### src/rtl/hazard_pkg.sv
// Shared types for the ID-stage hazard controller.
//   fwd_sel_t     : branch comparator operand select (register file / EX-MEM ALU result)
//   stall_cause_t : reported reason for the current stall
//   md_state_t    : mul/div occupancy tracker states
package hazard_pkg;

    typedef enum logic [1:0] {
        FWD_RF  = 2'b00,
        FWD_MEM = 2'b01
    } fwd_sel_t;

    typedef enum logic [1:0] {
        CAUSE_NONE   = 2'b00,
        CAUSE_LOAD   = 2'b01,
        CAUSE_BRANCH = 2'b10,
        CAUSE_MD     = 2'b11
    } stall_cause_t;

    typedef enum logic [0:0] {
        MD_IDLE = 1'b0,
        MD_BUSY = 1'b1
    } md_state_t;

endpackage

### src/rtl/hazard_if.sv
// Bundle between the pipeline (master) and the hazard controller (slave).
//   pipeline -> controller : ID operand/instruction info, EX and MEM write-back info,
//                            stall counter clear
//   controller -> pipeline : stall / id_flush, comparator forward selects,
//                            stall cause, mul/div busy, stall counter
interface hazard_if #(
    parameter int REG_AW = 5,
    parameter int CNT_W  = 16
);
    logic              id_valid;
    logic [REG_AW-1:0] id_rs;
    logic [REG_AW-1:0] id_rt;
    logic              id_use_rs;
    logic              id_use_rt;
    logic              id_branch;
    logic              id_md_start;
    logic              id_md_read;
    logic              ex_regwrite;
    logic              ex_memread;
    logic [REG_AW-1:0] ex_rd;
    logic              mem_regwrite;
    logic              mem_memtoreg;
    logic [REG_AW-1:0] mem_rd;
    logic              stall_cnt_clr;

    logic              stall;
    logic              id_flush;
    logic [1:0]        fwd_a;
    logic [1:0]        fwd_b;
    logic [1:0]        stall_cause;
    logic              md_busy;
    logic [CNT_W-1:0]  stall_cnt;

    modport master (
        output id_valid, id_rs, id_rt, id_use_rs, id_use_rt, id_branch,
               id_md_start, id_md_read, ex_regwrite, ex_memread, ex_rd,
               mem_regwrite, mem_memtoreg, mem_rd, stall_cnt_clr,
        input  stall, id_flush, fwd_a, fwd_b, stall_cause, md_busy, stall_cnt
    );

    modport slave (
        input  id_valid, id_rs, id_rt, id_use_rs, id_use_rt, id_branch,
               id_md_start, id_md_read, ex_regwrite, ex_memread, ex_rd,
               mem_regwrite, mem_memtoreg, mem_rd, stall_cnt_clr,
        output stall, id_flush, fwd_a, fwd_b, stall_cause, md_busy, stall_cnt
    );
endinterface

### src/rtl/hazard_ctrl_md_busy_tracker.sv
// Mul/div occupancy tracker: IDLE/BUSY FSM with a down-counter.
//   clk, rst_n : clock, asynchronous active-low reset
//   issue      : a mult/div is accepted this cycle
//   busy       : unit occupied; high for MD_LATENCY-1 cycles after an accepted issue
module md_busy_tracker
    import hazard_pkg::*;
#(
    parameter int MD_LATENCY = 4
) (
    input  logic clk,
    input  logic rst_n,
    input  logic issue,
    output logic busy
);
    localparam logic [0:0] ST_IDLE = MD_IDLE;
    localparam logic [0:0] ST_BUSY = MD_BUSY;

    // A single-cycle unit is never occupied beyond its issue cycle.
    localparam bit CAN_BUSY = (MD_LATENCY > 1);
    localparam int CW       = (MD_LATENCY > 2) ? $clog2(MD_LATENCY - 1) : 1;
    localparam int LOAD_INT = (MD_LATENCY > 1) ? (MD_LATENCY - 2) : 0;
    localparam logic [CW-1:0] LOAD_VAL = LOAD_INT[CW-1:0];

    logic [0:0]    state_reg;
    logic [CW-1:0] cnt_reg;

    always_ff @(posedge clk or negedge rst_n) begin
        if (!rst_n) begin
            state_reg <= ST_IDLE;
            cnt_reg   <= '0;
        end else begin
            case (state_reg)
                ST_IDLE: begin
                    if (issue && CAN_BUSY) begin
                        state_reg <= ST_BUSY;
                        cnt_reg   <= LOAD_VAL;
                    end
                end
                default: begin
                    // Count 0 marks the last occupied cycle.
                    if (cnt_reg == '0) begin
                        state_reg <= ST_IDLE;
                    end else begin
                        cnt_reg <= cnt_reg - 1'b1;
                    end
                end
            endcase
        end
    end

    assign busy = (state_reg == ST_BUSY);

endmodule

### src/rtl/hazard_ctrl.sv
// Hazard detection and ID-stage branch forwarding for a 5-stage MIPS pipeline.
//   clk, rst_n : clock, asynchronous active-low reset
//   bus        : hazard_if slave port (pipeline status in, stall/forward/status out)
// Detects load-use, branch-in-ID and mul/div-busy hazards, selects comparator
// forwarding from EX/MEM, reports the stall cause and counts stalled cycles.
module hazard_ctrl
    import hazard_pkg::*;
#(
    parameter int REG_AW     = 5,
    parameter int MD_LATENCY = 4,
    parameter int CNT_W      = 16
) (
    input  logic     clk,
    input  logic     rst_n,
    hazard_if.slave  bus
);
    // Register 0 is hard-wired, so it never creates a dependency.
    function automatic logic reg_hit(input logic use_op,
                                     input logic [REG_AW-1:0] src,
                                     input logic [REG_AW-1:0] rd);
        return use_op && (src == rd) && (rd != '0);
    endfunction

    logic         md_busy;
    logic         load_haz;
    logic         br_haz;
    logic         md_haz;
    logic         stall;
    logic         md_issue;
    stall_cause_t cause;
    fwd_sel_t     fwd_a_sel;
    fwd_sel_t     fwd_b_sel;
    logic [CNT_W-1:0] cnt_reg;

    always_comb begin
        load_haz = bus.ex_memread &&
                   (reg_hit(bus.id_use_rs, bus.id_rs, bus.ex_rd) ||
                    reg_hit(bus.id_use_rt, bus.id_rt, bus.ex_rd));

        // Branch compares in ID: an EX result is not ready yet, and a load in
        // MEM has no data until WB; only a MEM ALU result can be forwarded.
        br_haz = bus.id_branch &&
                 ((bus.ex_regwrite &&
                   (reg_hit(bus.id_use_rs, bus.id_rs, bus.ex_rd) ||
                    reg_hit(bus.id_use_rt, bus.id_rt, bus.ex_rd))) ||
                  (bus.mem_regwrite && bus.mem_memtoreg &&
                   (reg_hit(bus.id_use_rs, bus.id_rs, bus.mem_rd) ||
                    reg_hit(bus.id_use_rt, bus.id_rt, bus.mem_rd))));

        md_haz = md_busy && (bus.id_md_start || bus.id_md_read);

        stall = bus.id_valid && (load_haz || br_haz || md_haz);

        cause = CAUSE_NONE;
        if (stall) begin
            if (load_haz)    cause = CAUSE_LOAD;
            else if (br_haz) cause = CAUSE_BRANCH;
            else             cause = CAUSE_MD;
        end

        fwd_a_sel = FWD_RF;
        fwd_b_sel = FWD_RF;
        if (!stall && bus.id_valid && bus.id_branch &&
            bus.mem_regwrite && !bus.mem_memtoreg) begin
            if (reg_hit(bus.id_use_rs, bus.id_rs, bus.mem_rd)) fwd_a_sel = FWD_MEM;
            if (reg_hit(bus.id_use_rt, bus.id_rt, bus.mem_rd)) fwd_b_sel = FWD_MEM;
        end
    end

    // A stalled mult/div is held in ID and retried, so it must not start the unit.
    assign md_issue = bus.id_valid && bus.id_md_start && !stall;

    md_busy_tracker #(
        .MD_LATENCY (MD_LATENCY)
    ) u_md_busy_tracker (
        .clk   (clk),
        .rst_n (rst_n),
        .issue (md_issue),
        .busy  (md_busy)
    );

    // Saturating stall counter; clear wins over a coincident stall.
    always_ff @(posedge clk or negedge rst_n) begin
        if (!rst_n) begin
            cnt_reg <= '0;
        end else if (bus.stall_cnt_clr) begin
            cnt_reg <= '0;
        end else if (stall && (cnt_reg != '1)) begin
            cnt_reg <= cnt_reg + CNT_W'(1);
        end
    end

    assign bus.stall       = stall;
    assign bus.id_flush    = stall;
    assign bus.fwd_a       = fwd_a_sel;
    assign bus.fwd_b       = fwd_b_sel;
    assign bus.stall_cause = cause;
    assign bus.md_busy     = md_busy;
    assign bus.stall_cnt   = cnt_reg;

endmodule

### src/flat_wrapper.sv
// flat-port wrapper written by rule: the top's interface ports become plain ports
module hazard_ctrl_flat import hazard_pkg::*;
#(
    parameter int REG_AW     = 5,
    parameter int MD_LATENCY = 4,
    parameter int CNT_W      = 16
)
  (clk, rst_n, bus_id_valid, bus_id_rs, bus_id_rt, bus_id_use_rs, bus_id_use_rt, bus_id_branch, bus_id_md_start, bus_id_md_read, bus_ex_regwrite, bus_ex_memread, bus_ex_rd, bus_mem_regwrite, bus_mem_memtoreg, bus_mem_rd, bus_stall_cnt_clr, bus_stall, bus_id_flush, bus_fwd_a, bus_fwd_b, bus_stall_cause, bus_md_busy, bus_stall_cnt);
  hazard_if #(.REG_AW(REG_AW), .CNT_W(CNT_W)) bus_i ();
  input  logic clk;
  input  logic rst_n;
  input wire logic [$bits(bus_i.id_valid)-1:0] bus_id_valid;
  input wire logic [$bits(bus_i.id_rs)-1:0] bus_id_rs;
  input wire logic [$bits(bus_i.id_rt)-1:0] bus_id_rt;
  input wire logic [$bits(bus_i.id_use_rs)-1:0] bus_id_use_rs;
  input wire logic [$bits(bus_i.id_use_rt)-1:0] bus_id_use_rt;
  input wire logic [$bits(bus_i.id_branch)-1:0] bus_id_branch;
  input wire logic [$bits(bus_i.id_md_start)-1:0] bus_id_md_start;
  input wire logic [$bits(bus_i.id_md_read)-1:0] bus_id_md_read;
  input wire logic [$bits(bus_i.ex_regwrite)-1:0] bus_ex_regwrite;
  input wire logic [$bits(bus_i.ex_memread)-1:0] bus_ex_memread;
  input wire logic [$bits(bus_i.ex_rd)-1:0] bus_ex_rd;
  input wire logic [$bits(bus_i.mem_regwrite)-1:0] bus_mem_regwrite;
  input wire logic [$bits(bus_i.mem_memtoreg)-1:0] bus_mem_memtoreg;
  input wire logic [$bits(bus_i.mem_rd)-1:0] bus_mem_rd;
  input wire logic [$bits(bus_i.stall_cnt_clr)-1:0] bus_stall_cnt_clr;
  output wire logic [$bits(bus_i.stall)-1:0] bus_stall;
  output wire logic [$bits(bus_i.id_flush)-1:0] bus_id_flush;
  output wire logic [$bits(bus_i.fwd_a)-1:0] bus_fwd_a;
  output wire logic [$bits(bus_i.fwd_b)-1:0] bus_fwd_b;
  output wire logic [$bits(bus_i.stall_cause)-1:0] bus_stall_cause;
  output wire logic [$bits(bus_i.md_busy)-1:0] bus_md_busy;
  output wire logic [$bits(bus_i.stall_cnt)-1:0] bus_stall_cnt;
  assign bus_i.id_valid = bus_id_valid;
  assign bus_i.id_rs = bus_id_rs;
  assign bus_i.id_rt = bus_id_rt;
  assign bus_i.id_use_rs = bus_id_use_rs;
  assign bus_i.id_use_rt = bus_id_use_rt;
  assign bus_i.id_branch = bus_id_branch;
  assign bus_i.id_md_start = bus_id_md_start;
  assign bus_i.id_md_read = bus_id_md_read;
  assign bus_i.ex_regwrite = bus_ex_regwrite;
  assign bus_i.ex_memread = bus_ex_memread;
  assign bus_i.ex_rd = bus_ex_rd;
  assign bus_i.mem_regwrite = bus_mem_regwrite;
  assign bus_i.mem_memtoreg = bus_mem_memtoreg;
  assign bus_i.mem_rd = bus_mem_rd;
  assign bus_i.stall_cnt_clr = bus_stall_cnt_clr;
  assign bus_stall = bus_i.stall;
  assign bus_id_flush = bus_i.id_flush;
  assign bus_fwd_a = bus_i.fwd_a;
  assign bus_fwd_b = bus_i.fwd_b;
  assign bus_stall_cause = bus_i.stall_cause;
  assign bus_md_busy = bus_i.md_busy;
  assign bus_stall_cnt = bus_i.stall_cnt;
  hazard_ctrl #(.REG_AW(REG_AW), .MD_LATENCY(MD_LATENCY), .CNT_W(CNT_W)) u_core (.clk(clk), .rst_n(rst_n), .bus(bus_i));
endmodule
### config.mk
export PLATFORM = ihp-sg13g2
export DESIGN_NAME = hazard_ctrl_flat
export DESIGN_NICKNAME = d
export VERILOG_FILES = /design/src/rtl/hazard_pkg.sv /design/src/rtl/hazard_if.sv /design/src/rtl/hazard_ctrl_md_busy_tracker.sv /design/src/rtl/hazard_ctrl.sv /design/src/flat_wrapper.sv
export SDC_FILE = /design/constraint.sdc
export NUM_CORES = 1
export LEC_CHECK = 0
export ABC_CLOCK_PERIOD_IN_PS = 3060
export BUFFER_PORTS_ARGS = -buffer_cell sg13g2_buf_1
export CORE_MARGIN = 20
export CORE_UTILIZATION = 56
export DETAILED_ROUTE_END_ITERATION = 7
export PLACE_DENSITY = 0.89
export SETUP_SLACK_MARGIN = 0.1
export SKIP_LAST_GASP = 1
export SLEW_MARGIN = 20
export SYNTH_ARGS = -nofsm -noshare
export SYNTH_HDL_FRONTEND = slang
export SYNTH_SLANG_ARGS = --single-unit
### constraint.sdc
create_clock -name clk -period 3.06 [get_ports clk]
set_input_delay 0.612 -clock clk [delete_from_list [all_inputs] [get_ports clk]]
set_output_delay 0.612 -clock clk [all_outputs]
set_load 0.1 [all_outputs]
### ihp-sg13g2_excerpts/config.mk
# Excerpt of ihp-sg13g2/config.mk
# A value set with ?= is a default, which the design's own settings replace.
export DONT_USE_CELLS += \
sg13g2_lgcp_1 \
sg13g2_sighold \
sg13g2_slgcp_1 \
sg13g2_dfrbp_2
export MIN_ROUTING_LAYER    ?= Metal2
export MAX_ROUTING_LAYER    ?= Metal5
### ihp-sg13g2_excerpts/tech.lef
# Excerpt of ihp-sg13g2/lef/sg13g2_tech.lef
LAYER Metal1
  TYPE ROUTING ;
  DIRECTION HORIZONTAL ;
  PITCH 0.42 ;
  WIDTH 0.16 ;
END Metal1
LAYER Metal2
  TYPE ROUTING ;
  DIRECTION VERTICAL ;
  PITCH 0.48 ;
  WIDTH 0.20 ;
END Metal2
LAYER Metal3
  TYPE ROUTING ;
  DIRECTION HORIZONTAL ;
  PITCH 0.42 ;
  WIDTH 0.20 ;
END Metal3
LAYER Metal4
  TYPE ROUTING ;
  DIRECTION VERTICAL ;
  PITCH 0.48 ;
  WIDTH 0.20 ;
END Metal4
LAYER Metal5
  TYPE ROUTING ;
  DIRECTION HORIZONTAL ;
  PITCH 0.42 ;
  WIDTH 0.20 ;
END Metal5
# Excerpt of ihp-sg13g2/lef/sg13g2_stdcell.lef
SITE CoreSite
  CLASS CORE ;
  SIZE 0.48 BY 3.78 ;
END CoreSite
### ihp-sg13g2_excerpts/setRC.tcl
# Excerpt of ihp-sg13g2/setRC.tcl
# kohm/um and pF/um, for estimates until the routed wires are extracted.
set_layer_rc -layer Metal2 -resistance 2.53519E-03 -capacitance 1.69121E-04
set_layer_rc -layer Metal3 -resistance 1.54329E-03 -capacitance 1.82832E-04
set_layer_rc -layer Metal4 -resistance 6.31424E-04 -capacitance 1.66454E-04
set_layer_rc -layer Metal5 -resistance 6.84051E-04 -capacitance 8.57431E-05
set_wire_rc -signal -resistance 2.07259E-03 -capacitance 1.73072E-04
set_wire_rc -clock -resistance 2.48603E-03 -capacitance 1.44812E-04
### ihp-sg13g2_excerpts/cells.lib
/* Parts of the Liberty data used for synthesis and timing (excerpt, values as in the source).
   Cells: for some kinds of gate, the type with the most total area after synthesis (run 1). It also
   covers part of the worst setup path after layout (run 1). Delay tables are given for some arcs of
   that path, cut to the rows and columns near its slews and loads. Of an arc's conditions, only
   those that set its delay on the path are kept. Other cells, attributes and tables are omitted. */
/* ihp-sg13g2/lib/sg13g2_stdcell_typ_1p20V_25C.lib */
library (sg13g2_stdcell_typ_1p20V_25C) {
  delay_model : table_lookup;
  capacitive_load_unit (1,pf);
  leakage_power_unit : "1pW";
  time_unit : "1ns";
  voltage_unit : "1V";
  input_threshold_pct_fall : 50;
  input_threshold_pct_rise : 50;
  nom_temperature : 25;
  nom_voltage : 1.2;
  output_threshold_pct_fall : 50;
  output_threshold_pct_rise : 50;
  slew_lower_threshold_pct_fall : 20;
  slew_lower_threshold_pct_rise : 20;
  slew_upper_threshold_pct_fall : 80;
  slew_upper_threshold_pct_rise : 80;
  operating_conditions (sg13g2_stdcell_typ_1p20V_25C) {
    process : 1;
    temperature : 25;
    voltage : 1.2;
  }
  lu_table_template (TIMING_DELAY_7x7ds1) {
    variable_1 : input_net_transition;
    variable_2 : total_output_net_capacitance;
  }
  cell (sg13g2_a221oi_1) {
    area : 14.5152;
    pin (Y) {
      direction : "output";
      function : "!((A1*A2)+(B1*B2)+C1)";
      max_capacitance : 0.3;
      timing () {
        related_pin : "B1";
        timing_sense : negative_unate;
        timing_type : combinational;
        when : "(A1 * !A2 * B2 * !C1)";
        cell_fall (TIMING_DELAY_7x7ds1) {
          index_1 ("0.0186, 0.0966, 0.174");
          index_2 ("0.001, 0.0234");
          values ( \
            "0.0456987, 0.140543", \
            "0.0772352, 0.182867", \
            "0.0973099, 0.22022" \
          );
        }
      }
    }
    pin (A1) {
      direction : "input";
      capacitance : 0.00296655;
    }
    pin (A2) {
      direction : "input";
      capacitance : 0.00300247;
    }
    pin (B1) {
      direction : "input";
      capacitance : 0.00292453;
    }
    pin (B2) {
      direction : "input";
      capacitance : 0.00302059;
    }
    pin (C1) {
      direction : "input";
      capacitance : 0.0028559;
    }
  }
  cell (sg13g2_a22oi_1) {
    area : 10.8486;
    pin (Y) {
      direction : "output";
      function : "!((A1*A2)+(B1*B2))";
      max_capacitance : 0.3;
      timing () {
        related_pin : "A2";
        timing_sense : negative_unate;
        timing_type : combinational;
        when : "(A1 * B1)";
        cell_rise (TIMING_DELAY_7x7ds1) {
          index_1 ("0.0186, 0.0966");
          index_2 ("0.001, 0.0234");
          values ( \
            "0.0613914, 0.19217", \
            "0.0914372, 0.225951" \
          );
        }
      }
    }
    pin (A1) {
      direction : "input";
      capacitance : 0.00310361;
    }
    pin (A2) {
      direction : "input";
      capacitance : 0.00309569;
    }
    pin (B1) {
      direction : "input";
      capacitance : 0.00303787;
    }
    pin (B2) {
      direction : "input";
      capacitance : 0.00301539;
    }
  }
  cell (sg13g2_buf_1) {
    area : 7.2576;
    pin (X) {
      direction : "output";
      function : "A";
      max_capacitance : 0.3;
      timing () {
        related_pin : "A";
        timing_sense : positive_unate;
        timing_type : combinational;
        cell_fall (TIMING_DELAY_7x7ds1) {
          index_1 ("0.0186, 0.0966");
          index_2 ("0.001, 0.0234");
          values ( \
            "0.0526983, 0.107891", \
            "0.0854813, 0.142136" \
          );
        }
      }
    }
    pin (A) {
      direction : "input";
      capacitance : 0.00226339;
    }
  }
  cell (sg13g2_dfrbpq_1) {
    area : 48.9888;
    cell_leakage_power : 510.516;
    pin (Q) {
      direction : "output";
      function : "IQ";
      max_capacitance : 0.3;
    }
    pin (CLK) {
      direction : "input";
      capacitance : 0.00276968;
    }
    pin (D) {
      direction : "input";
      capacitance : 0.00141962;
    }
    pin (RESET_B) {
      direction : "input";
      capacitance : 0.00508666;
    }
    ff (IQ,IQN) {
      clear : "RESET_B'";
      clocked_on : "CLK";
      next_state : "D";
    }
  }
  cell (sg13g2_mux2_1) {
    area : 18.144;
    cell_leakage_power : 246.339;
    pin (X) {
      direction : "output";
      function : "(!S*A0)+(S*A1)";
      max_capacitance : 0.3;
    }
    pin (A0) {
      direction : "input";
      capacitance : 0.00278055;
    }
    pin (A1) {
      direction : "input";
      capacitance : 0.00288461;
    }
    pin (S) {
      direction : "input";
      capacitance : 0.00505031;
    }
  }
  cell (sg13g2_nor2_1) {
    area : 7.2576;
    pin (Y) {
      direction : "output";
      function : "!(A+B)";
      max_capacitance : 0.3;
      timing () {
        related_pin : "B";
        timing_sense : negative_unate;
        timing_type : combinational;
        cell_rise (TIMING_DELAY_7x7ds1) {
          index_1 ("0.0186, 0.0966");
          index_2 ("0.001, 0.0234");
          values ( \
            "0.0354437, 0.167884", \
            "0.0583183, 0.203188" \
          );
        }
      }
    }
    pin (A) {
      direction : "input";
      capacitance : 0.00304068;
    }
    pin (B) {
      direction : "input";
      capacitance : 0.00291906;
    }
  }
  cell (sg13g2_o21ai_1) {
    area : 9.072;
    cell_leakage_power : 126.64;
    pin (Y) {
      direction : "output";
      function : "!((A1+A2)*B1)";
      max_capacitance : 0.3;
      timing () {
        related_pin : "A2";
        timing_sense : negative_unate;
        timing_type : combinational;
        cell_fall (TIMING_DELAY_7x7ds1) {
          index_1 ("0.174, 0.3294");
          index_2 ("0.0234, 0.039");
          values ( \
            "0.197652, 0.26575", \
            "0.244209, 0.320506" \
          );
        }
      }
    }
    pin (A1) {
      direction : "input";
      capacitance : 0.00337155;
    }
    pin (A2) {
      direction : "input";
      capacitance : 0.0033406;
    }
    pin (B1) {
      direction : "input";
      capacitance : 0.00320963;
    }
  }
  cell (sg13g2_or2_1) {
    area : 9.072;
    pin (X) {
      direction : "output";
      function : "(A+B)";
      max_capacitance : 0.3;
      timing () {
        related_pin : "A";
        timing_sense : positive_unate;
        timing_type : combinational;
        cell_fall (TIMING_DELAY_7x7ds1) {
          index_1 ("0.0966, 0.174, 0.3294");
          index_2 ("0.001, 0.0234, 0.039");
          values ( \
            "0.122088, 0.187558, 0.223618", \
            "0.142595, 0.209748, 0.246085", \
            "0.172335, 0.242905, 0.279786" \
          );
        }
      }
    }
    pin (A) {
      direction : "input";
      capacitance : 0.00246875;
    }
    pin (B) {
      direction : "input";
      capacitance : 0.00229712;
    }
  }
  cell (sg13g2_xor2_1) {
    area : 14.5152;
    cell_leakage_power : 184.817;
    pin (X) {
      direction : "output";
      function : "(A^B)";
      max_capacitance : 0.3;
    }
    pin (A) {
      direction : "input";
      capacitance : 0.00574527;
    }
    pin (B) {
      direction : "input";
      capacitance : 0.00513561;
    }
  }
}
# --- Word-level counts from Yosys, hierarchy flattened ---
# Index checks and enable logic that the tools add are counted.
classes:
  addsub: 2
  n_eq_ne: 6
  mux: 15
  n_reduce_logical: 36
ops:
  columns: ["cell", "count"]
  rows:
  - ["16-bit 2-to-1 mux", 2]
  - ["1-bit logical AND", 22]
  - ["5-bit equality test", 4]
  - ["16-bit by 1-bit adder with 16-bit output, second input constant", 1]
  - ["16-bit inequality test, second input constant", 1]
  - ["2-bit 2-to-1 mux", 7]
  - ["5-bit nonzero test", 2]
  - ["1-bit logical OR", 6]
  - ["1-bit 2-to-1 mux", 6]
  - ["2-bit nonzero test", 2]
  - ["1-bit zero test", 2]
  - ["2-bit zero test", 1]
  - ["2-bit inequality test, second input constant", 1]
  - ["2-bit AND reduction", 1]
  - ["2-bit by 1-bit subtractor with 2-bit output, second input constant", 1]
word_totals:
  ff_bits: 19

# --- Depth between registers and ports, before layout ---
# Gate-level depths: netlist (run 1).
logic_depth:
  ltp_word: 16
  ltp_mapped: 8
  ltp_nobuf: 6

# --- Hierarchy ---
# Synthesis (run 1) repeated with hierarchy kept, for this count alone.
unflattened:
  hier_cells: 177
  area_unflattened_um2: 2679.8
modules_own_cells:
  columns: ["mod", "instances", "cells_per_inst", "area_per_inst_um2"]
  rows:
  - ["hazard_ctrl", 1, 166, 2449.4]
  - ["md_busy_tracker", 1, 11, 230.4]

# --- Worst setup path after synthesis (run 1) ---
# OpenSTA, ideal clock, no wires.
synth_path:
  path_type: "input -> output"
  from: "input port bus_ex_rd[4]"
  to: "output port bus_stall"
  arrival_time_ns: 2.175
  required_time_ns: 2.448
  path_slack_ns: 0.273
  cell_stages: 8
  path_cell_list: "xor2_1 > nor4_2 > a22oi_1 > o21ai_1 > buf_4 > o21ai_1 > inv_1 > buf_1"
synth_between:
  elab_chain_cells: 10
synth_lines:
  columns: ["item", "line_no", "rtl"]
  rows:
  - ["from (decl)", "flat_wrapper.sv:22", "input wire logic [$bits(bus_i.ex_rd)-1:0] bus_ex_rd;"]
  - ["5-bit equality test", "hazard_ctrl.sv:21", "return use_op && (src == rd) && (rd != '0);"]
  - ["1-bit logical AND (2 in a row)", "hazard_ctrl.sv:21", null]
  - ["1-bit logical OR (*)", "hazard_ctrl.sv:37, hazard_ctrl.sv:44", null]
  - ["1-bit logical AND", "hazard_ctrl.sv:43", "((bus.ex_regwrite &&"]
  - ["1-bit logical OR", "hazard_ctrl.sv:45", "reg_hit(bus.id_use_rt, bus.id_rt, bus.ex_rd))) ||"]
  - ["1-bit logical AND", "hazard_ctrl.sv:42", "br_haz = bus.id_branch &&"]
  - ["1-bit logical OR (*) (2 in a row)", "hazard_ctrl.sv:52", "stall = bus.id_valid && (load_haz || br_haz || md_haz);"]
  - ["1-bit logical AND (*)", "hazard_ctrl.sv:52", null]
  - ["to (decl)", "flat_wrapper.sv:27", "output wire logic [$bits(bus_i.stall)-1:0] bus_stall;"]
# Every way passes the cells marked *; elsewhere a longest branch is shown, timed or not.

# --- Worst setup path in the final report (run 1) ---
layout_path:
  from: "input port bus_ex_rd[0]"
  to: "output port bus_fwd_b[0]"
layout_between:
  elab_chain_cells: 16
layout_lines:
  columns: ["item", "line_no", "rtl"]
  rows:
  - ["5-bit equality test", "hazard_ctrl.sv:21", null]
  - ["1-bit logical AND (2 in a row)", "hazard_ctrl.sv:21", null]
  - ["1-bit logical OR (*)", "hazard_ctrl.sv:37, hazard_ctrl.sv:44", null]
  - ["1-bit logical AND", "hazard_ctrl.sv:43", null]
  - ["1-bit logical OR", "hazard_ctrl.sv:45", null]
  - ["1-bit logical AND", "hazard_ctrl.sv:42", null]
  - ["1-bit logical OR (*) (2 in a row)", "hazard_ctrl.sv:52", null]
  - ["1-bit logical AND (*)", "hazard_ctrl.sv:52", null]
  - ["1-bit zero test (*)", "hazard_ctrl.sv:63", "if (!stall && bus.id_valid && bus.id_branch &&"]
  - ["1-bit logical AND (*) (3 in a row)", "hazard_ctrl.sv:63", null]
  - ["1-bit logical AND (*)", "hazard_ctrl.sv:64", "bus.mem_regwrite && !bus.mem_memtoreg) begin"]
  - ["2-bit 2-to-1 mux (*)", "hazard_ctrl.sv:63", null]
  - ["to (decl)", "flat_wrapper.sv:30", "output wire logic [$bits(bus_i.fwd_b)-1:0] bus_fwd_b;"]
# Marks and branches as above.

# --- Use of the excerpt's cells after synthesis (run 1) ---
synth_cell_usage:
  columns: ["lib_cell", "count", "total_area_um2"]
  rows:
  - ["dfrbpq_1", 19, 930.8]
  - ["mux2_1", 14, 254.0]
  - ["xor2_1", 16, 232.2]
  - ["o21ai_1", 24, 217.7]
  - ["nor2_1", 25, 181.4]
  - ["a221oi_1", 4, 58.1]
  - ["or2_1", 6, 54.4]
  - ["buf_1", 7, 50.8]
  - ["a22oi_1", 2, 21.7]
  - ["types not in the excerpt (19)", 83, 792.9]
  - ["all cells", 200, 2794.1]

# --- Cell delays on the worst setup path of the routed design (run 1) ---
# Extracted parasitics: loads include the wires, and delays are computed at the effective capacitance, not at the whole load.
layout_launch:
  path_type: "input -> output"
  port_arrival_ns: 0.6120
layout_arcs:
  columns: ["lib_cell", "arc", "edge_in_out", "wire_delay_in_ns", "input_slew_ns", "load_cap_pF", "arc_delay_ns"]
  rows:
  - ["buf_1", "A to X", "fall to fall", 0.0000, 0.0001, 0.0202, 0.0919]
  - ["nor4_2", "A to Y", "fall to rise", 0.0002, 0.0704, 0.0084, 0.1727]
  - ["a221oi_1", "B1 to Y", "rise to fall", 0.0001, 0.1334, 0.0054, 0.1092]
  - ["a22oi_1", "A2 to Y", "fall to rise", 0.0000, 0.0869, 0.0225, 0.2163]
  - ["o21ai_1", "A2 to Y", "rise to fall", 0.0004, 0.2200, 0.0235, 0.2118]
  - ["or2_1", "A to X", "fall to fall", 0.0001, 0.1611, 0.0082, 0.1607]
  - ["nor2_1", "B to Y", "fall to rise", 0.0001, 0.0437, 0.0030, 0.0550]
  - ["buf_1", "A to X", "rise to rise", 0.0000, 0.0476, 0.1074, 0.3602]
layout_path_end:
  arrival_time_ns: 1.9932
  required_time_ns: 2.4480
  path_slack_ns: 0.4548

==> flow_metrics.py, run 1 <==
metrics = {
    "place": {
        "dp_hpwl_um": 5020,
        "routabilityCongestion": 0.614,
        "io_buffers": 55,
    },
    "timing": {
        "setup_viol": 0,
        "final.min_clock_period_ns": 2.61,
        "worst_pin_slew_ns": 0.438,
        "rsz0062_at_grt": "false",
        "clock.fmax_mhz": 384,
        "drv_fanout": 0,
        "slew_headroom_pct": 82.5,
        "fin_setup_tns_ns": 0,
        "finalHoldViolCount": 0,
        "maxSlewViolCount": 0,
        "timing.final.crit_share_pct": 85.1,
        "finalClockSkew_ns": 0.0108,
    },
    "logic_synthesis": {
        "ys_types": 28,
        "yosys.area.top_type": "dfrbpq_1",
        "synth_commonest_cells": "nor2_1 (25), o21ai_1 (24), dfrbpq_1 (19)",
        "synth.most_common_cell": "nor2_1",
        "ys_seq_elements": 19,
        "avgSynthCellArea_um2": 14.0,
        "yosysSeqAreaShare_pct": 33.3,
        "syn_area_um2": 2790,
        "syn_inst": 200,
        "synthTopCellsByArea": "dfrbpq_1 (33%), mux2_1 (9.1%), xor2_1 (8.3%)",
        "synthFlopType": "dfrbpq_1",
        "yosys.area.top_type_share_pct": 33.3,
        "ys_warn_count": 1,
    },
    "setup_path": {
        "crit_path_start_kind": "input port",
        "cp_max_fo": 6,
        "required_ns": 2.45,
        "cp.arrival_ns": 1.99,
        "path_class": "in2out",
        "end_kind": "primary output",
    },
    "clock_network": {
        "cts.root.buffer_cell": "buf_4",
        "clk_latency_ns": 0.19,
        "clkSlewWorstSetupHoldPaths_ns": 0.05,
        "cts_setup_buffers": 0,
        "cts_tree": "done",
        "clock-sinks": 19,
        "ctsHoldBuffers": 0,
        "post_cts_resized": 0,
        "numCtsBuffers": 5,
        "clk_path_buf_depth": 2,
        "htree_num_levels": 2,
    },
    "drt": {
        "dr.pass1.iters": 4,
        "antenna_left": 0,
        "vias": 1543,
        "post_drt_wl_per_cell_um": 22.7,
        "routed_wl_um": 5950,
        "drt_iter0_markers": 142,
        "drc": 0,
        "viasPerCell": 5.89,
    },
    "cells_and_area": {
        "drive_gt1_share_pct": 5.34,
        "multiInputGateArea_um2": 1680,
        "final_nets": 296,
        "nFillCells": 217,
        "n_antenna_cell": 0,
        "syn_to_final_growth_pct": 17.1,
        "seqCellArea_um2": 931,
        "largest_reg_flops": 16,
    },
    "power": {
        "p_sw_mw": 0.217,
        "leakage_nw": 90.8,
        "finalPower_mw": 0.690,
        "power.density_nw_per_um2": 211,
        "p_sw_share_pct": 31.5,
        "ir_drop_mv": 3.20,
        "pwr-share-comb_pct": 28.5,
        "pwr-share-seq_pct": 54.3,
        "internal-power_mw": 0.473,
        "pwr-share-clk_pct": 17.2,
    },
    "grt": {
        "grt_max_degree": 9,
        "gr-total-overflow": 0,
        "top_usage_layer": "Metal2",
        "antenna_found_initial": 0,
        "grt.total_usage_pct": 6.85,
        "grt_use_metal4_pct": 0,
        "grt_pass1_wl_um": 9260,
        "grt_use_metal3_pct": 9.99,
        "grt_pass1_vias": 1489,
        "gr-usage-metal2_pct": 18.5,
    },
    "floorplan": {
        "rows": 17,
        "dieHeight_um": 111,
        "die_w_um": 111,
        "dieArea_um2": 12200,
        "taps": 0,
        "core_region_area_um2": 4500,
        "num_io_pins": 58,
        "initial_core_util_pct": 62.0,
    },
    "min_path": {
        "hold_class": "reg2reg",
    },
    "run_status": {
        "status": "finished clean",
    },
    "run": {
        "cap_violations": 0,
    },
}
## area by class of cell
class,instances,area share [%]
multi-input cells,153,51.3
flip-flops and latches,19,28.4
repair buffers,65,14.6
inverters,17,2.83
clock buffers,5,2.22
tie cells,2,0.443
clock inverters,1,0.166
## placed cells by master, fill, tap and decap left out
master     n
nor2_2     1
buf_2      3
a21oi_1    7
mux2_1    14
dfrbpq_1  19
a22oi_1    2
nor2b_1   12
and4_1     4
nor4_1     2
buf_1     62
nand2b_1   1
tielo      2
xor2_1    16
or3_1      1
o21ai_1   24
nor3_1     5
nor2_1    25
buf_4      5
and2_1     4
nor4_2     5
nand4_1    6
and3_1     1
inv_1     18
or2_1      6
a221oi_1   4
nand3_1    4
nand2_1    8
a21o_1     1
## routing by layer
metal / vias to the layer above / routed length (µm)
Metal5: - / 0
Metal4: 0 / 171
Metal3: 34 / 2660
Metal2: 683 / 3120
Metal1: 826 / -
## cell families (layout without fill, tap and decap cells)
group,count (synthesis),after routing,share of synthesized area [%]
muxes,14,14,9.09
DFF,19,19,33.3
xor gates and xnor gates,16,16,8.31
other,1,2,0.260
buffers and inverters,27,88,6.30
and+or+nand+nor,85,85,29.4
AOI/OAI and AO/OA,38,38,13.4
## metrics by stage
stage               cells  hold slack (ns)  area [µm²]  worst slack [ns]  util [%]
global route          262            0.355        3270             0.349      72.7
CTS                   262            0.324        3270             0.449      72.7
detailed placement    256            0.313        3200             0.448      71.0
finish                262            0.326        3270             0.455      72.7
global placement      256            0.309        3200             0.523      71.0
floorplan             201            0.290        2800             0.273         -
## power by group through the flow
stage          combinational (mW)  clock [mW]  sequential (mW)
5_1_grt                     0.210       0.130            0.376
3_3_place_gp                0.193           0            0.378
3_5_place_dp                0.196           0            0.379
4_1_cts                     0.197       0.121            0.375
6_report                    0.197       0.119            0.375
2_1_floorplan               0.119           0            0.411
## critical path, stage by stage
cell and delay, ns:
buf_1 0.09, nor4_2 0.17, a221oi_1 0.11, a22oi_1 0.22, o21ai_1 0.21, or2_1 0.16
nor2_1 0.06, buf_1 0.36
## path summary, 6_finish.rpt
check / from / endpoint / slack (ns) / cells after the start
worst max-delay path: bus_ex_rd[0] / bus_fwd_b[0] / 0.45 / 8
worst min-delay path: u_core.u_md_busy_tracker.cnt_reg[1] / u_core.u_md_busy_tracker.cnt_reg[1] / 0.33 / 2
worst max register to register: u_core.bus.stall_cnt[11] / u_core.bus.stall_cnt[4] / 1.50 / 7
worst min register to register: u_core.u_md_busy_tracker.cnt_reg[1] / u_core.u_md_busy_tracker.cnt_reg[1] / 0.33 / 2
max in group asynchronous: rst_n / u_core.bus.stall_cnt[12] / 2.06 / 2
min in group asynchronous: rst_n / u_core.u_md_busy_tracker.busy / 0.67 / 1
No activity file was read; power rests on OpenSTA's default activity.
==> run 2: changes to the inputs <==
--- a/config.mk
+++ b/config.mk
@@ -5,12 +5,13 @@
 export SDC_FILE = /design/constraint.sdc
 export NUM_CORES = 1
 export LEC_CHECK = 0
+export ABC_AREA = 1
 export ABC_CLOCK_PERIOD_IN_PS = 3060
 export BUFFER_PORTS_ARGS = -buffer_cell sg13g2_buf_1
 export CORE_MARGIN = 20
 export CORE_UTILIZATION = 56
 export DETAILED_ROUTE_END_ITERATION = 7
-export PLACE_DENSITY = 0.89
+export PLACE_DENSITY = 0.9
 export SETUP_SLACK_MARGIN = 0.1
 export SKIP_LAST_GASP = 1
 export SLEW_MARGIN = 20
==> flow_metrics.py, run 2 <==
metrics = {
    "drt": {
        "drt_iter0_markers": 88,
        "vias": 1544,
        "drc": 0,
        "post_drt_wl_per_cell_um": 19.3,
        "antenna_left": 0,
        "dr.pass1.iters": 4,
        "viasPerCell": 5.38,
        "routed_wl_um": 5550,
    },
    "logic_synthesis": {
        "synth.most_common_cell": "nand2_1",
        "yosysSeqAreaShare_pct": 35.4,
        "syn_inst": 224,
        "syn_area_um2": 2630,
        "ys_seq_elements": 19,
        "synth_commonest_cells": "nand2_1 (52), nor2_1 (31), inv_1 (29)",
        "ys_warn_count": 1,
        "yosys.area.top_type_share_pct": 35.4,
        "yosys.area.top_type": "dfrbpq_1",
        "avgSynthCellArea_um2": 11.7,
        "ys_types": 21,
        "synthTopCellsByArea": "dfrbpq_1 (35%), nand2_1 (14%), nand3_1 (8.6%)",
        "synthFlopType": "dfrbpq_1",
    },
    "cells_and_area": {
        "seqCellArea_um2": 931,
        "drive_gt1_share_pct": 4.18,
        "largest_reg_flops": 16,
        "final_common_cell": "buf_1",
        "final_nets": 321,
        "syn_to_final_growth_pct": 17.5,
        "nFillCells": 241,
        "final_cell_mix": "buf_1 (64), nand2_1 (52), nor2_1 (31), inv_1 (30), nand3_1 (25)",
        "instances_no_fill": 287,
        "multiInputGateArea_um2": 1470,
        "design_area_um2": 3090,
        "n_antenna_cell": 0,
    },
    "clock_network": {
        "clock-sinks": 19,
        "htree_num_levels": 2,
        "cts_setup_buffers": 0,
        "cts.root.buffer_cell": "buf_2",
        "numCtsBuffers": 5,
        "ctsHoldBuffers": 0,
        "cts_tree": "done",
        "clk_latency_ns": 0.19,
        "clk_path_buf_depth": 2,
        "post_cts_resized": 0,
        "clkSlewWorstSetupHoldPaths_ns": 0.05,
    },
    "grt": {
        "top_usage_layer": "Metal2",
        "grt_pass1_vias": 1638,
        "grt_max_degree": 9,
        "grt_use_metal3_pct": 11.0,
        "antenna_found_initial": 0,
        "gr-usage-metal2_pct": 17.1,
        "gr-total-overflow": 0,
        "grt_use_metal4_pct": 0.121,
        "grt_pass1_wl_um": 9350,
        "grt.total_usage_pct": 6.85,
    },
    "run": {
        "cap_violations": 0,
    },
    "setup_path": {
        "cp.arrival_ns": 2.10,
        "path_class": "in2out",
        "crit_buf_inv": 3,
        "end_kind": "primary output",
        "required_ns": 2.45,
        "timing.critical_path.mode_cell": "nand2_1",
        "crit_family": "simple AND/OR/NAND/NOR gates",
        "crit_path_start_kind": "input port",
        "cp_cell_sequence": "buf_1 -> inv_1 -> nand2b_1 -> nor4_1 -> nor2_1 -> nand2_1 -> nand2_1 -> nand2b_1 -> nand2_1 -> nand2_1 -> nand2_1 -> nor2_1 -> nand4_1 -> nor2_1 -> buf_1",
        "max_stage_delay_ns": 0.36,
        "crit_slowest_cell": "buf_1",
        "cp_max_fo": 3,
    },
    "timing": {
        "maxSlewViolCount": 0,
        "rsz0062_at_grt": "false",
        "timing.final.crit_share_pct": 88.6,
        "hold_ws_ns": 0.313,
        "layout_setup_ws_ns": 0.349,
        "worst_pin_slew_ns": 0.435,
        "finalClockSkew_ns": 0.0117,
        "drv_fanout": 0,
        "fin_setup_tns_ns": 0,
        "setup_viol": 0,
        "clock.fmax_mhz": 369,
        "slew_headroom_pct": 82.6,
        "final.min_clock_period_ns": 2.71,
        "finalHoldViolCount": 0,
    },
    "floorplan": {
        "initial_core_util_pct": 60.0,
        "die_w_um": 108,
        "dieHeight_um": 108,
        "num_io_pins": 58,
        "core_region_area_um2": 4380,
        "rows": 17,
        "taps": 0,
        "dieArea_um2": 11800,
    },
    "power": {
        "power.density_nw_per_um2": 210,
        "ir_drop_mv": 1.96,
        "leakage_nw": 89.8,
    },
    "place": {
        "pre_cts_slack_ns": 0.367,
        "placed_area_um2": 3040,
        "place_inst": 281,
        "dp_hpwl_um": 4760,
        "routabilityCongestion": 0.565,
        "io_buffers": 55,
    },
    "run_status": {
        "status": "finished clean",
    },
    "min_path": {
        "hold_class": "reg2reg",
    },
}
run 2: kinds of logic after synthesis:
family / after synthesis / synth area share, %
AND/OR/NAND/NOR: 145 / 45.9
buffers and inverters: 37 / 8.56
flip-flops: 19 / 35.4
AO/OA/AOI/OAI: 12 / 4.35
XOR/XNOR: 10 / 5.53
other: 1 / 0.276
run 2: area by class of cell:
class | count | share of cell area, %
Clock buffer | 5 | 1.47
Clock inverter | 1 | 0.176
Tie cell | 2 | 0.470
Inverter | 29 | 5.11
Multi-Input combinational cell | 167 | 47.6
Sequential cell | 19 | 30.1
Timing Repair Buffer | 64 | 15.0
run 2: power by group:
| part | internal [mW] | switching [mW] |
|---|---|---|
| clock network | 0.0335 | 0.0526 |
| logic | 0.0419 | 0.142 |
| registers | 0.365 | 0.0134 |
run 2: through the flow:
step	util, %	total power, mW
finish	70.5	0.649
detailed placement	69.3	0.569
floorplan	-	0.525
global route	70.5	0.676
CTS	70.5	0.649
global placement	69.3	0.565
run 2: final timing paths:
check	start	endpoint	slack, ns	depth (start not counted)
worst max-delay path	bus_mem_rd[3]	bus_fwd_a[0]	0.35	15
worst min-delay path	u_core.bus.stall_cnt[15]	u_core.bus.stall_cnt[15]	0.31	2
worst max register to register	u_core.bus.stall_cnt[0]	u_core.bus.stall_cnt[6]	0.92	12
worst min register to register	u_core.bus.stall_cnt[15]	u_core.bus.stall_cnt[15]	0.31	2
max in group asynchronous	rst_n	u_core.bus.stall_cnt[15]	2.02	2
min in group asynchronous	rst_n	u_core.bus.stall_cnt[14]	0.75	1
run 2: metal layers:
metal | routed length, µm | vias up
Metal1 | - | 855
Metal3 | 2590 | 31
Metal5 | 0 | -
Metal4 | 167 | 0
Metal2 | 2790 | 658
run 2: worst register-to-register path, stage by stage (launching register included):
cell,delay [ns]
dfrbpq_1,0.25
nand2_2,0.09
nor3_2,0.15
nand4_1,0.21
nor3_2,0.18
nand4_1,0.26
nor3_2,0.17
nand3_1,0.15
nand2_2,0.06
buf_1,0.15
buf_1,0.20
nand3_1,0.10
nand2_1,0.05
==> run 3: changes to the inputs <==
--- a/config.mk
+++ b/config.mk
@@ -8,7 +8,6 @@
 export ABC_AREA = 1
 export ABC_CLOCK_PERIOD_IN_PS = 3060
 export BUFFER_PORTS_ARGS = -buffer_cell sg13g2_buf_1
-export CORE_MARGIN = 20
 export CORE_UTILIZATION = 56
 export DETAILED_ROUTE_END_ITERATION = 7
 export PLACE_DENSITY = 0.9
==> flow_metrics.py, run 3 (synthesis results as in run 2) <==
metrics = {
    "run_status": {
        "status": "finished clean",
    },
    "floorplan": {
        "taps": 0,
        "num_io_pins": 58,
        "initial_core_util_pct": 60.0,
        "die_w_um": 103,
        "rows": 17,
        "dieArea_um2": 10700,
        "core_region_area_um2": 4380,
        "dieHeight_um": 103,
    },
    "power": {
        "pwr-share-comb_pct": 28.4,
        "finalPower_mw": 0.647,
        "ir_drop_mv": 3.48,
        "pwr-share-seq_pct": 58.7,
        "power.density_nw_per_um2": 209,
        "p_sw_mw": 0.206,
        "internal-power_mw": 0.441,
        "pwr-share-clk_pct": 12.9,
        "leakage_nw": 90.8,
        "p_sw_share_pct": 31.8,
    },
    "setup_path": {
        "cp_max_fo": 6,
        "crit_path_start_kind": "input port",
        "path_class": "in2out",
        "reg2reg_from": "u_core.bus.stall_cnt[0]",
        "rrSetupSlack_ns": 0.98,
        "crit_path_start": "bus_ex_rd[0]",
        "required_ns": 2.45,
        "cp.arrival_ns": 1.94,
        "r2r-end": "u_core.bus.stall_cnt[10]",
        "reg2regPathDepth": 12,
        "end_kind": "primary output",
    },
    "timing": {
        "final.min_clock_period_ns": 2.55,
        "clock.fmax_mhz": 392,
        "fin_setup_tns_ns": 0,
        "slew_headroom_pct": 82.4,
        "rsz0062_at_grt": "false",
        "setup_viol": 0,
        "finalClockSkew_ns": 0.00832,
        "worst_pin_slew_ns": 0.442,
        "maxSlewViolCount": 0,
        "timing.final.crit_share_pct": 83.3,
        "finalHoldViolCount": 0,
        "drv_fanout": 0,
    },
    "grt": {
        "grt_pass1_vias": 1552,
        "grt_pass1_wl_um": 9190,
        "antenna_found_initial": 0,
        "gr-total-overflow": 0,
        "grt.total_usage_pct": 7.58,
        "grt_max_degree": 9,
    },
    "drt": {
        "drt_iter0_markers": 56,
        "routed_wl_um": 5480,
        "viasPerCell": 5.31,
        "routed-wl-metal3_um": 2390,
        "antenna_left": 0,
        "post_drt_wl_per_cell_um": 19.1,
        "dr.pass1.iters": 4,
        "wl_metal2_um": 2890,
        "wl_metal4_um": 191,
        "highest_layer": "Metal4",
        "vias": 1524,
        "drc": 0,
    },
    "clock_network": {
        "clk_latency_ns": 0.19,
        "numCtsBuffers": 5,
        "clk_path_buf_depth": 2,
        "htree_num_levels": 2,
        "clock-sinks": 19,
        "cts.root.buffer_cell": "buf_2",
        "clkSlewWorstSetupHoldPaths_ns": 0.05,
        "cts_setup_buffers": 0,
        "ctsHoldBuffers": 0,
        "cts_tree": "done",
        "post_cts_resized": 0,
    },
    "cells_and_area": {
        "final_cell_mix": "buf_1 (62), nand2_1 (52), nor2_1 (31), inv_1 (30), nand3_1 (25)",
        "n_antenna_cell": 0,
        "instances_no_fill": 287,
        "drive_gt1_share_pct": 4.88,
        "final_common_cell": "buf_1",
        "largest_reg_flops": 16,
        "syn_to_final_growth_pct": 17.7,
        "final_nets": 321,
    },
    "min_path": {
        "hold_class": "reg2reg",
        "min_from": "u_core.bus.stall_cnt[15]",
        "hold_path_end": "u_core.bus.stall_cnt[15]",
        "holdPathStages": 2,
    },
    "place": {
        "dp_hpwl_um": 4710,
        "io_buffers": 55,
        "place_inst": 281,
        "routabilityCongestion": 0.549,
    },
    "run": {
        "cap_violations": 0,
    },
}
-- run 3: cell types whose count changed in the layout (fill, tap and decap cells not counted) --
cell	before	now
buf_1	64	62
buf_2	5	7
-- run 3: power by group through the flow --
stage               Clock [mW]  Combinational (mW)  Sequential [mW]
finish                  0.0835               0.184            0.380
floorplan                    0               0.104            0.421
CTS                     0.0861               0.184            0.380
global route            0.0976               0.198            0.382
detailed placement           0               0.185            0.384
global placement             0               0.181            0.385
-- run 3: metrics by stage --
stage / instance area, µm² / hold WS (ns) / worst slack, ns / utilization, %
detailed placement: 3040 / 0.298 / 0.504 / 69.4
global placement: 3040 / 0.295 / 0.529 / 69.4
finish: 3090 / 0.310 / 0.512 / 70.6
floorplan: 2640 / 0.279 / 0.167 / -
CTS: 3090 / 0.311 / 0.500 / 70.6
global route: 3090 / 0.345 / 0.302 / 70.6
-- run 3: worst max path at each step --
stage	to	slack [ns]	cells after the start
after global placement	bus_fwd_b[0]	0.53	15
after CTS	bus_stall_cause[0]	0.50	13
after detailed placement	bus_stall_cause[0]	0.50	13
after global routing	bus_stall_cause[0]	0.30	14
after floorplan	bus_stall_cause[0]	0.17	10
final	bus_stall_cause[0]	0.51	12
-- run 3: critical path, stage by stage --
cell and delay, ns:
buf_1 0.09, xor2_1 0.11, nor3_1 0.10, nand3_1 0.09, nand2_1 0.06, nand2_1 0.05
nor2b_1 0.11, nor2b_1 0.08, a21oi_2 0.14, inv_1 0.07, nor2_1 0.06, buf_1 0.35
-- run 3: layer usage --
metal / vias to the layer above / track usage (%)
Metal1: 853 / -
Metal5: - / 0
Metal4: 0 / 0.319
Metal2: 635 / 19.0
Metal3: 36 / 12.0
-- run 3: area by class of cell --
type                       count  area (µm²)
clock buffer                   5        45.4
clock inverter                 1        5.44
fill                         236        1290
inverter                      29         158
multi-input combinational    167        1470
sequential                    19         931
tie                            2        14.5
timing repair buffer          64         468
